===== src/rtl/chip_discriminator.sv =====
// chip_discriminator: cross-product FM discriminator on filtered I/Q pairs,
// followed by an early/late corrected integrate-and-dump that emits one hard
// O-QPSK/MSK chip decision per chip period.
module chip_discriminator #(
   parameter int OSR = 4            // samples per chip: 2, 4 or 8
) (
   input  logic        clk,
   input  logic        resetn,
   input  logic        in_valid,
   input  logic [4:0]  i_in,
   input  logic [4:0]  q_in,
   output logic [10:0] disc_out,
   output logic        disc_valid,
   output logic        chip_out,
   output logic        chip_valid
);

   // cnt must hold 0..OSR (e+1 never exceeds OSR-1, but leave headroom)
   localparam int CW = $clog2(OSR) + 1;

   typedef enum logic {FILL, RUN} state_t;

   state_t             state;
   logic signed [4:0]  i_s, q_s;
   logic signed [4:0]  ip, qp;          // previous sample pair
   logic signed [9:0]  prod_a, prod_b;  // Q*Ip and I*Qp
   logic               p1_valid;
   logic signed [10:0] d_next;

   logic signed [13:0] acc;
   logic [CW-1:0]      cnt;
   logic               corr;            // a correction was already spent this chip
   logic               last_sign;
   logic               last_ok;         // d_last holds a real value

   logic               d_sign;
   logic               tr;
   logic               hold_win, adv_win;
   logic               hold, adv;
   logic [CW-1:0]      e;
   logic               dump;
   logic signed [13:0] d_ext;
   logic signed [13:0] acc_sum;

   assign i_s = i_in;
   assign q_s = q_in;

   // Control FSM and P1: first sample only primes Ip/Qp, then every sample
   // registers both cross products and becomes the new previous sample.
   always_ff @(posedge clk or negedge resetn) begin
      if (!resetn) begin
         state    <= FILL;
         ip       <= '0;
         qp       <= '0;
         prod_a   <= '0;
         prod_b   <= '0;
         p1_valid <= 1'b0;
      end else begin
         p1_valid <= 1'b0;
         if (in_valid) begin
            ip <= i_s;
            qp <= q_s;
            if (state == FILL) begin
               state <= RUN;
            end else begin
               prod_a   <= q_s * ip;
               prod_b   <= i_s * qp;
               p1_valid <= 1'b1;
            end
         end
      end
   end

   // 11 bits hold the full -496..496 range, so the difference never wraps
   assign d_next = {prod_a[9], prod_a} - {prod_b[9], prod_b};

   // P2: register the discriminator value; disc_out holds between strobes
   always_ff @(posedge clk or negedge resetn) begin
      if (!resetn) begin
         disc_out   <= '0;
         disc_valid <= 1'b0;
      end else begin
         disc_valid <= p1_valid;
         if (p1_valid)
            disc_out <= d_next;
      end
   end

   // Timing-error detection and early/late window decode on the current d
   always_comb begin
      d_sign   = disc_out[10];
      tr       = last_ok && (d_sign != last_sign);
      hold_win = (cnt >= CW'(1)) && (cnt <= CW'(OSR/2 - 1));
      adv_win  = (cnt >= CW'(OSR/2)) && (cnt <= CW'(OSR - 2));
      hold     = tr && !corr && hold_win;
      adv      = tr && !corr && adv_win;
      e        = cnt;
      if (hold)
         e = cnt - CW'(1);
      else if (adv)
         e = cnt + CW'(1);
      dump     = (e == CW'(OSR - 1));
      d_ext    = {{3{disc_out[10]}}, disc_out};
      acc_sum  = acc + d_ext;
   end

   // Integrate-and-dump with at most one timing correction per chip
   always_ff @(posedge clk or negedge resetn) begin
      if (!resetn) begin
         acc        <= '0;
         cnt        <= '0;
         corr       <= 1'b0;
         last_sign  <= 1'b0;
         last_ok    <= 1'b0;
         chip_out   <= 1'b0;
         chip_valid <= 1'b0;
      end else begin
         chip_valid <= 1'b0;
         if (disc_valid) begin
            last_sign <= d_sign;
            last_ok   <= 1'b1;
            if (hold || adv)
               corr <= 1'b1;
            if (dump) begin
               chip_out   <= ~acc_sum[13];
               chip_valid <= 1'b1;
               acc        <= '0;
               corr       <= 1'b0;
               cnt        <= '0;
            end else begin
               acc <= acc_sum;
               cnt <= e + CW'(1);
            end
         end
      end
   end

endmodule


===== config.mk =====
export PLATFORM = asap7
export DESIGN_NAME = chip_discriminator
export DESIGN_NICKNAME = d
export VERILOG_FILES = /design/src/rtl/chip_discriminator.sv
export SDC_FILE = /design/constraint.sdc
export NUM_CORES = 1
export LEC_CHECK = 0
export ABC_AREA = 1
export BUFFER_PORTS_ARGS = -buffer_cell BUFx2_ASAP7_75t_R
export CAP_MARGIN = 20
export CELL_PAD_IN_SITES_DETAIL_PLACEMENT = 0
export CELL_PAD_IN_SITES_GLOBAL_PLACEMENT = 1
export CORE_MARGIN = 1
export CORE_UTILIZATION = 54
export CORNER = BC
export CTS_CLUSTER_SIZE = 40
export DETAILED_ROUTE_END_ITERATION = 8
export GPL_ROUTABILITY_DRIVEN = 0
export PLACE_DENSITY_LB_ADDON = 0.1
export SLEW_MARGIN = 20
export SYNTH_ARGS = -nofsm -noshare
export SYNTH_HDL_FRONTEND = slang
export SYNTH_SLANG_ARGS = --single-unit

===== constraint.sdc =====
# times in ps, capacitances in fF
create_clock -name clk -period 710 [get_ports clk]
set_input_delay 142 -clock clk [delete_from_list [all_inputs] [get_ports clk]]
set_output_delay 142 -clock clk [all_outputs]
set_load 5 [all_outputs]

# ---- After elaboration in Yosys (flattened, before gate mapping)
# Index checks and enable logic that the tools add are counted.
dict set report op_classes {
  addsub 5
  mul 2
  div 0
  magnitude_cmp 4
  eq_ne 2
  shift 0
  mux 10
  n_bitwise 1
  n_reduce_logical 12
}
# cell count
set op_table {}
lappend op_table {{5-bit by 5-bit multiplier with 10-bit output} 2}
lappend op_table {{14-bit by 11-bit adder with 14-bit output} 1}
lappend op_table {{14-bit two-way mux} 1}
lappend op_table {{10-bit by 10-bit subtractor with 11-bit output} 1}
lappend op_table {{3-bit two-way mux} 3}
lappend op_table {{3-bit by 1-bit adder with 3-bit output, second input constant} 2}
lappend op_table {{1-bit logical AND} 6}
lappend op_table {{1-bit two-way mux} 6}
lappend op_table {{2-bit AND reduction} 3}
lappend op_table {{3-bit by 2-bit == test with 1-bit output, second input constant} 1}
lappend op_table {{3-bit by 1-bit greater-or-equal comparator with 1-bit output, second input constant} 1}
lappend op_table {{3-bit by 2-bit greater-or-equal comparator with 1-bit output, second input constant} 1}
lappend op_table {{3-bit by 1-bit <= comparator with 1-bit output, second input constant} 1}
lappend op_table {{3-bit by 2-bit <= comparator with 1-bit output, second input constant} 1}
lappend op_table {{3-bit by 1-bit subtractor with 3-bit output, second input constant} 1}
lappend op_table {{2-bit nonzero test} 1}
lappend op_table {{1-bit logical NOT} 1}
lappend op_table {{1-bit logical OR} 1}
lappend op_table {{1-bit != test} 1}
lappend op_table {{1-bit inverter} 1}
dict set report word_totals {
  reg_bits 66
  latch_bits 0
  ramBits 0
  rom_bits 0
  in_bits 13
  out_inout_bits 14
  elab_cells 51
  n_memories 0
}

# ---- Depth between registers and ports, before layout
# Gate-level depths: netlist (run 1).
dict set report depth {
  depth_word 9
  depth_mapped 17
  ltp_nobuf 16
}

# ---- Least setup slack after synthesis (run 1)
# OpenSTA, ideal clock, no wires.
dict set report synth_timing {
  kind {in2reg}
  startpoint {input i_in[2]}
  endpoint {register prod_b[9]}
  setup_time_ps 15.1
  arrival_ps 453.9
  required_time_ps 694.9
  path_slack_ps 241.0
  path_stages 13
  path_buffers 0
  path_cell_list {INVx1 NOR2x1 FAx1 FAx1 FAx1 INVx1 FAx1 OA21x2 INVx1 AO21x1 NAND2x1 AOI22x1 OAI21x1}
}
dict set report synth_between {
  elab_chain_len 1
}
# item line_no
set synth_rtl {}
lappend synth_rtl {{from (decl)} 10} ;# input logic [4:0] i_in,
lappend synth_rtl {{5-bit by 5-bit multiplier with 10-bit output} 67} ;# prod_b <= i_s * qp;
lappend synth_rtl {{to (signal assigned)} 67}
lappend synth_rtl {{to (decl)} 26} ;# logic signed [9:0] prod_a, prod_b;
# Every way passes these cells.
# A chain may end at the register's enable or synchronous reset.

# ---- Final worst setup path (run 1)
dict set report layout_timing {
  startpoint {input i_in[2]}
  endpoint {register prod_b[7]}
}
# Same word-level chain as after synthesis.

==> results of run 1 <==
==> registers in the layout, indices dropped and copies added, names as in the netlist, 3 cells and up <==
| name | count |
|---|---|
| ip | 5 |
| cnt | 3 |
| acc | 14 |
| disc_out | 11 |
| prod_b | 10 |
| prod_a | 10 |
| qp | 5 |
==> placed cells by master, fill, tap and decap left out, types with 2 or more instances in the layout <==
cell type      n
MAJx2          4
AND2x2        18
INVx1        109
OA21x2        12
AND3x1        10
TIEHIx1       66
XOR2x2        24
BUFx4          9
AO221x1        2
OA22x2         2
FAx1          41
BUFx2         27
OAI22x1        9
NOR2x2         2
NAND2x2        7
DFFASRHQNx1   66
NAND3x2        2
OR2x2          3
AOI22x1        4
OAI21x1       32
NOR3x1         3
INVx3          5
NAND2x1       50
INVx2          9
AO22x1         7
BUFx12         3
AO21x1        53
NOR2x1        89
OR3x1          2
XNOR2x2       13
NAND3x1        7
AOI21x1       33
==> critical path, cell delays in order <==
cell and delay (ps):
BUFx2 13, INVx1 19, NOR2x1 17, FAx1 52
FAx1 57, FAx1 63, INVx1 17, FAx1 25
OA21x2 21, INVx1 5, AO21x1 19, NAND2x1 15
NAND2x1 10, OAI22x1 11
==> through the flow <==
step	instances	util, %	total power [mW]	setup WS, ps	cell area [um2]
2_1_floorplan	707	-	0.775	241	86.2
3_3_place_gp	807	59.4	0.826	205	89.2
3_5_place_dp	807	59.4	0.832	200	89.2
4_1_cts	821	60.5	0.943	249	91.0
5_1_grt	821	60.5	0.975	235	91.0
6_report	821	60.5	0.938	249	91.0
==> layout make-up <==
class,count,area [um2]
Tap cell,90,2.62
Multi-Input combinational cell,435,51.0
Timing Repair Buffer,26,1.90
Clock inverter,1,0.0729
Clock buffer,13,1.69
Tie cell,66,2.89
Sequential cell,66,25.0
Inverter,124,5.77
Fill cell,818,59.3
==> cell usage after synthesis (all sizes together) (3+ instances only) <==
library cell  count  area (um2)
OAI22             9        1.31
NOR3              3       0.481
BUF              16        1.47
NAND2            57        5.39
AO22              7       0.919
INV             124        5.77
DFFASRHQN        66        25.0
FA               41        8.37
AO21             53        4.64
AND2             18        1.57
NAND3             9        1.71
AOI22             4       0.583
MAJ               4       0.525
AND3             10       0.875
OAI21            32        3.73
XNOR2            14        2.26
OR2               3       0.262
NOR2             91        8.08
XOR2             24        3.85
OA21             12        1.22
AOI21            33        3.85
==> cell families (layout without fill, tap and decap cells) <==
group / after synthesis / after routing / synth area share, %
xor gates and xnor gates: 38 / 38 / 7.33
DFF: 66 / 66 / 30.0
buffers and inverters: 140 / 164 / 8.70
AOI/OAI and AO/OA: 157 / 157 / 20.7
and+or+nand+nor: 195 / 195 / 22.5
adders and majority gates: 45 / 45 / 10.7
other: 1 / 66 / 0.0525
==> per-layer routing <==
metal  vias to the layer above  GRT usage, %  part of all wire [%]
M6                           0             0                     0
M7                           -             0                     0
M1                        2029             -                     -
M5                           0          2.11                   1.6
M4                          24          1.72                   5.8
M3                         175          18.4                    54
M2                        2968          18.3                    38
==> power by group through the flow <==
stage                     combinational, mW  sequential (mW)  clock, mW
after floorplan                       0.534            0.242          0
final                                 0.576            0.251      0.111
after detailed placement              0.578            0.255          0
after global placement                0.572            0.254          0
after global routing                  0.603            0.255      0.117
after CTS                             0.579            0.252      0.113
==> path summary, 6_finish.rpt <==
| path | end |
|---|---|
| max in group asynchronous | qp[4] |
| worst min-delay path | last_ok |
| min in group asynchronous | acc[9] |
| worst max-delay path | prod_b[7] |
| worst max register to register | prod_b[7] |
| worst min register to register | last_ok |
==> qor.yml, run 1 <==
outcome:
  status: "finished, final reports clean"
power_and_ir_drop:
  p_int_mw: 0.528
  p_comb_share_pct: 61.5
  vdd_ir_drop_max_v: 0.00222
  p_sw_share_pct: 43.7
  clockPowerShare_pct: 11.8
  p_switching_mw: 0.410
  power_leakage_nw: 48.0
  power_density_nw_per_um2: 10300
  p_seq_share_pct: 26.7
timing:
  drv_slew: 0
  whs_ps: 37.5
  timing.final.crit_share_pct: 65.0
  rsz0062_at_grt: "no"
  finClkSkew_ps: 2.29
  fmax_ghz: 2.17
  finalHoldViolations: 0
  maxSlewHeadroom_pct: 31.8
  period_minus_slack_ps: 461
  tightestPinTransition_ps: 218
  setup_viol: 0
  tns_ps: 0
drt:
  drt_iter0_markers: 128
  wl_per_cell_um: 1.60
  dr.pass1.iters: 4
  ant_nets: 0
  wl_m2_um: 506
  num_vias: 5196
  wl_m4_um: 76
  viasPerCell: 6.33
  wirelength_um: 1320
  m3_length_um: 711
  drc: 0
global_route:
  grt_use_total_pct: 8.37
  grt_pass1_wl_um: 2290
  grt_pass1_vias: 5029
  grt_max_degree: 67
  grt_overflow: 0
clock_tree:
  clock_path_buffers: 2
  insertion_delay_ps: 46
  htreeDepth: 3
  path_clk_slew_ps: 16
  cts_sinks: 66
  numCtsBuffers: 9
  cts_setup_buffers: 0
  cts_tree: "done"
  postCtsResizedCells: 0
  root_buffer: "BUFx4"
  cts_hold_buf: 0
place:
  io_buffers: 26
  dp_hpwl_um: 1080
floorplanning:
  ios: 27
  core_area_um2: 150
  rows: 45
  initial_core_util_pct: 55.4
  die_w_um: 14.4
  die_area_um2: 208
  fp.dieH_um: 14.4
cells_and_area:
  drive_gt1_share_pct: 19.6
  area_delta_synth_final_pct: 9.19
  diodes: 0
  nets: 782
worst_hold_path:
  whs_path_depth: 1
  min_path_type: "flop to flop"
  hp-start: "last_ok"
synthesis:
  ys_ff_latch: 66
  synthFlopType: "DFFASRHQNx1"
  async_reset_ff_share_pct: 100
  avgSynthCellArea_um2: 0.130
  seq_area_frac_synth_pct: 30.0
  yosys_warnings: 1
  syn_area_um2: 83.3
  synth.distinct_cells: 40
  postSynthCellCount: 642
critical_path:
  cp_max_fo: 5
  required_ps: 739
  worstPathArrival_ps: 490
  cp-end-kind: "flop"
  worstSetupStartpointType: "primary input"
  timing.rr.start: "qp[3]"
  startpoint: "i_in[2]"
  criticalPathCategory: "primary input to flop"
  regToRegSetupSlack_ps: 296
  r2r_cells: 12
job:
  drv_cap: 0
Power figures use the tool's default switching activity.
==> inputs of run 2 (changes only) <==
--- a/config.mk
+++ b/config.mk
@@ -5,13 +5,13 @@
 export SDC_FILE = /design/constraint.sdc
 export NUM_CORES = 1
 export LEC_CHECK = 0
-export ABC_AREA = 1
+export ABC_AREA = 0
 export BUFFER_PORTS_ARGS = -buffer_cell BUFx2_ASAP7_75t_R
 export CAP_MARGIN = 20
 export CELL_PAD_IN_SITES_DETAIL_PLACEMENT = 0
 export CELL_PAD_IN_SITES_GLOBAL_PLACEMENT = 1
 export CORE_MARGIN = 1
-export CORE_UTILIZATION = 54
+export CORE_UTILIZATION = 46
 export CORNER = BC
 export CTS_CLUSTER_SIZE = 40
 export DETAILED_ROUTE_END_ITERATION = 8
==> constraint.sdc (replaced) <==
# times in ps, capacitances in fF
create_clock -name clk -period 390 [get_ports clk]
set_input_delay 78 -clock clk [delete_from_list [all_inputs] [get_ports clk]]
set_output_delay 78 -clock clk [all_outputs]
set_load 5 [all_outputs]
==> run 2 against run 1 <==
Power up 91%. Clock skew up 0.31 ps. Clock-buffer cell count up 1. Die area up 6.2%. Critical endpoint is now prod_a[9]. Largest cell class unchanged. Largest power group unchanged.
==> qor.yml, run 2 <==
synthesis:
  syn_area_um2: 76.1
  seq_area_frac_synth_pct: 32.9
  postSynthCellCount: 553
  yosys_warnings: 1
  avgSynthCellArea_um2: 0.138
  synth.distinct_cells: 37
  yosysTopAreaCell: "DFFASRHQNx1"
  ys_ff_latch: 66
  async_reset_ff_share_pct: 100
  synth.top_cell.area_share_pct: 32.9
  synth_top_cells_by_area: "DFFASRHQNx1 (33%), FAx1 (11%), XNOR2x2 (5.9%), INVx1 (5.4%), AND2x2 (5.3%)"
  synth_common_cells: "INVx1 (94), DFFASRHQNx1 (66), AND2x2 (46), FAx1 (41), AO21x1 (39)"
  yosysMostFrequentCell: "INVx1"
  synthFlopType: "DFFASRHQNx1"
cells_and_area:
  largest_reg_flops: 14
  biggestRegsByFlops: "acc x14, disc_out x11"
  final_cell_mix: "INVx1 (94), DFFASRHQNx1 (66), TIEHIx1 (66)"
  drive_gt1_share_pct: 40.6
  area_delta_synth_final_pct: 17.9
  top_register: "acc"
  diodes: 0
  final_common_cell: "INVx1"
  nets: 753
  final_cells: 798
global_route:
  grt_max_degree: 67
  grt_overflow: 0
  grt_pass1_vias: 4746
  grt_pass1_wl_um: 2250
  grt_use_total_pct: 7.77
drt:
  wl_per_cell_um: 1.67
  num_vias: 4901
  drt_iter0_markers: 147
  wl_m4_um: 68
  wl_m2_um: 495
  viasPerCell: 6.14
  m3_length_um: 747
  top_layer: "M5"
  drc: 0
  ant_nets: 0
  wirelength_um: 1330
  dr.pass1.iters: 3
critical_path:
  regToRegSetupSlack_ps: 3
  cp_max_fo: 2
  startpoint: "ip[1]"
  required_ps: 423
  r2r_cells: 15
  r2r_end: "prod_a[9]"
  criticalPathCategory: "flop to flop"
  worstPathArrival_ps: 420
  cp-end-kind: "flop"
  timing.rr.start: "ip[1]"
  worstSetupStartpointType: "flop"
  cp-endpoint: "prod_a[9]"
floorplanning:
  ios: 27
  die_w_um: 14.9
  core_area_um2: 162
  fp.dieH_um: 14.9
  rows: 47
  die_area_um2: 221
  initial_core_util_pct: 46.9
timing:
  drv_slew: 0
  setup_viol: 0
  rsz0062_at_grt: "yes"
  tightestPinTransition_ps: 222
  maxSlewHeadroom_pct: 30.7
  finalHoldViolations: 0
  fmax_ghz: 2.58
  finClkSkew_ps: 2.60
  timing.final.crit_share_pct: 99.2
  period_minus_slack_ps: 387
power_and_ir_drop:
  p_int_mw: 1.09
  p_seq_share_pct: 26.4
  clockPowerShare_pct: 12.3
  p_sw_share_pct: 39.2
  power_density_nw_per_um2: 20000
  p_switching_mw: 0.703
  finalPower_mw: 1.80
  vdd_ir_drop_max_v: 0.00417
  p_comb_share_pct: 61.3
  power_leakage_nw: 53.1
clock_tree:
  cts_sinks: 66
  cts_hold_buf: 0
  insertion_delay_ps: 47
  root_buffer: "BUFx4"
  clock_path_buffers: 2
  path_clk_slew_ps: 17
  cts_tree: "done"
  htreeDepth: 3
  numCtsBuffers: 9
outcome:
  status: "finished, final reports clean"
place:
  dp_hpwl_um: 1070
  io_buffers: 26
  place_inst: 779
job:
  drv_cap: 0
worst_hold_path:
  min_path_type: "flop to flop"
run 2: power groups by stage:
stage	Combinational (mW)	Sequential [mW]	Clock, mW
after global placement	1.09	0.479	0
after global routing	1.15	0.482	0.231
after detailed placement	1.10	0.482	0
after floorplan	0.976	0.453	0
final	1.10	0.473	0.221
after CTS	1.10	0.475	0.223
run 2: repair_timing:
| item | in CTS | in global routing |
|---|---|---|
| setup buffers | 1 | 2 |
| resized for setup | 0 | 0 |
| pin swaps | 9 | 7 |
| setup endpoints to repair | 1 | 4 |
run 2: critical path, stage by stage (launching register included):
cell and delay (ps):
DFFASRHQNx1 44, INVx1 14, AND2x2 18, FAx1 43, FAx1 49, BUFx3 20
FAx1 35, INVx1 14, FAx1 22, MAJx2 23, MAJx2 18, OA21x2 16
AOI21x1 7, MAJx2 20, OR3x1 22, OAI21x1 6
run 2: per-stage QoR:
stage | TNS (ps) | hold slack, ps | setup WS [ps] | utilization, % | cell area (um2)
4_1_cts | -2.75 | 38.1 | -2.75 | 55.2 | 89.6
6_report | 0 | 37.8 | 2.93 | 55.3 | 89.8
3_3_place_gp | -133 | 37.0 | -32.5 | 53.9 | 87.5
5_1_grt | -16.3 | 38.9 | -12.5 | 55.3 | 89.8
2_1_floorplan | -94.8 | 35.3 | -44.7 | - | 80.0
3_5_place_dp | -171 | 37.7 | -42.1 | 53.9 | 87.5
run 2: cell type report:
| cell class | count | area (um2) |
|---|---|---|
| Multi-Input combinational cell | 370 | 45.3 |
| Clock inverter | 2 | 0.175 |
| Sequential cell | 66 | 25.0 |
| Timing Repair Buffer | 91 | 7.64 |
| Tie cell | 66 | 2.89 |
| Tap cell | 94 | 2.74 |
| Fill cell | 914 | 72.6 |
| Clock buffer | 14 | 1.87 |
| Inverter | 95 | 4.17 |
run 2: per-layer routing:
layer / vias to the layer above / track usage [%]
M4: 18 / 2.01
M1: 1895 / -
M7: - / 0
M5: 0 / 1.94
M2: 2844 / 16.3
M6: 0 / 0
M3: 144 / 17.3
run 2: worst min path at each step:
stage                     slack (ps)      end  depth (start not counted)     from
final                             38  last_ok                          1  last_ok
after global routing              39    state                          1    state
after CTS                         38    state                          1    state
after detailed placement          38  last_ok                          1  last_ok
after global placement            37  last_ok                          1  last_ok
after floorplan                   35  last_ok                          1  last_ok
run 2: cells by family after synthesis:
group,share of synthesized area [%]
xor gates and xnor gates,11.3
other,0.0575
adders and majority gates,16.2
buffers and inverters,8.05
AOI/OAI and AO/OA,16.1
and+or+nand+nor,15.4
DFF,32.9
==> inputs of run 3 (changes only) <==
--- a/config.mk
+++ b/config.mk
@@ -16,6 +16,7 @@
 export CTS_CLUSTER_SIZE = 40
 export DETAILED_ROUTE_END_ITERATION = 8
 export GPL_ROUTABILITY_DRIVEN = 0
+export GPL_TIMING_DRIVEN = 0
 export PLACE_DENSITY_LB_ADDON = 0.1
 export SLEW_MARGIN = 20
 export SYNTH_ARGS = -nofsm -noshare
==> run 3 against run 2 <==
The run now ends with setup timing unresolved. Design area about the same. Clock-buffer cell count down 2. Register-to-register slack worse by 5 ps. Routed wire length up 0.60%. Sequential power down 4%. Die area unchanged.
==> qor.yml, run 3 (synthesis results as in run 2) <==
outcome:
  status: "finished with violations"
  violations: "setup timing"
critical_path:
  worstSetupStartpointType: "flop"
  r2r_end: "prod_a[9]"
  regToRegSetupSlack_ps: -2
  cp-end-kind: "flop"
  criticalPathCategory: "flop to flop"
  required_ps: 424
  cp_max_fo: 4
  timing.rr.start: "ip[3]"
  worstPathArrival_ps: 426
  startpoint: "ip[3]"
  r2r_cells: 15
global_route:
  grt_use_total_pct: 7.75
  grt_overflow: 0
  grt_pass1_vias: 4747
  grt_max_degree: 67
  grt_pass1_wl_um: 2230
cells_and_area:
  multiInputGateArea_um2: 45.3
  final_common_cell: "INVx1"
  biggestRegsByFlops: "acc x14, disc_out x11"
  final_cell_mix: "INVx1 (85), DFFASRHQNx1 (66), TIEHIx1 (66)"
  largest_reg_flops: 14
  regArea_um2: 25.0
  area_delta_synth_final_pct: 18.0
  top_register: "acc"
  fillCellCount: 909
  nets: 744
  diodes: 0
  drive_gt1_share_pct: 41.2
drt:
  ant_nets: 0
  dr.pass1.iters: 3
  drc: 0
  num_vias: 4942
  wl_per_cell_um: 1.70
  drt_iter0_markers: 151
  viasPerCell: 6.26
  wirelength_um: 1340
clock_tree:
  clock_path_buffers: 2
  numCtsBuffers: 9
  cts_sinks: 66
  path_clk_slew_ps: 18
  cts_hold_buf: 0
  insertion_delay_ps: 47
  root_buffer: "BUFx4"
  htreeDepth: 3
  cts_tree: "done"
worst_hold_path:
  min_to: "last_ok"
  hp-start: "last_ok"
  whs_path_depth: 1
  min_path_type: "flop to flop"
timing:
  timing.final.crit_share_pct: 100
  rsz0062_at_grt: "yes"
  finalHoldViolations: 0
  tns_ps: -1.67
  final.setup.worst_slack_ps: -1.67
  drv_slew: 0
  maxSlewHeadroom_pct: 25.7
  whs_ps: 38.0
  setup_viol: 1
  finClkSkew_ps: 3.06
  fmax_ghz: 2.55
  tightestPinTransition_ps: 238
  period_minus_slack_ps: 392
floorplanning:
  ios: 27
  core_area_um2: 162
  die_area_um2: 221
  rows: 47
  fp.dieH_um: 14.9
  die_w_um: 14.9
  initial_core_util_pct: 46.9
power_and_ir_drop:
  power_leakage_nw: 53.2
  vdd_ir_drop_max_v: 0.00400
  power_density_nw_per_um2: 19900
job:
  drv_cap: 0
place:
  io_buffers: 20
  dp_hpwl_um: 1040
run 3: cell count changes in the layout (fill, tap and decap cells not counted), sizes merged:
cell | before | now
BUF | 105 | 94
INV | 97 | 99
run 3: worst max-delay path, cell delays in order (launching register included):
cell,delay (ps)
DFFASRHQNx1,48
INVx2,13
AND2x4,16
FAx1,45
FAx1,51
FAx1,41
BUFx3,19
INVx2,6
FAx1,21
MAJx2,22
MAJx2,19
OA21x2,17
AOI21x1,7
MAJx2,21
OR3x1,23
OAI21x1,6
run 3: per-layer routing:
metal / wire length (um) / GRT usage (%)
M7: 0 / 0
M6: 0 / 0
M5: 18 / 1.60
M4: 86 / 2.19
M3: 764 / 17.4
M2: 472 / 16.2
run 3: stage by stage:
step / cells / power [mW] / cell area (um2) / setup slack [ps] / utilization (%)
after detailed placement: 732 / 1.54 / 84.2 / -76.7 / 51.8
final: 789 / 1.79 / 89.8 / -1.67 / 55.3
after global routing: 789 / 1.86 / 89.8 / -14.3 / 55.3
after global placement: 732 / 1.53 / 84.2 / -76.2 / 51.8
after CTS: 774 / 1.78 / 88.5 / -15.3 / 54.5
after floorplan: 618 / 1.43 / 80.0 / -44.7 / -
run 3: worst max path at each step:
stage           endpoint  cells past startpoint
5_1_grt        prod_a[9]                     15
4_1_cts        prod_a[9]                     15
3_5_place_dp   prod_a[9]                     14
2_1_floorplan  prod_a[9]                     14
6_report       prod_a[9]                     15
3_3_place_gp   prod_a[9]                     14
run 3: area by class of cell:
cell class                 count  share of cell area [%]
multi-input combinational    370                    50.4
clock buffer                  12                    1.74
buffer                        21                    2.92
sequential                    66                    27.9
inverter                      95                    4.80
timing repair buffer          61                    5.62
tap                           94                    3.05
clock inverter                 4                   0.406
tie                           66                    3.21
run 3: report_power, final:
group	internal, mW	switching (mW)	total [mW]
Clock	0.108	0.101	0.209
Sequential	0.359	0.0955	0.454
Combinational	0.611	0.515	1.13
Total	1.08	0.711	1.79
run 3: repair_timing:
action | CTS | global route
gates resized for setup | 8 | 3
pin swaps | 14 | 12
setup buffers | 26 | 15
setup endpoints to repair | 10 | 6
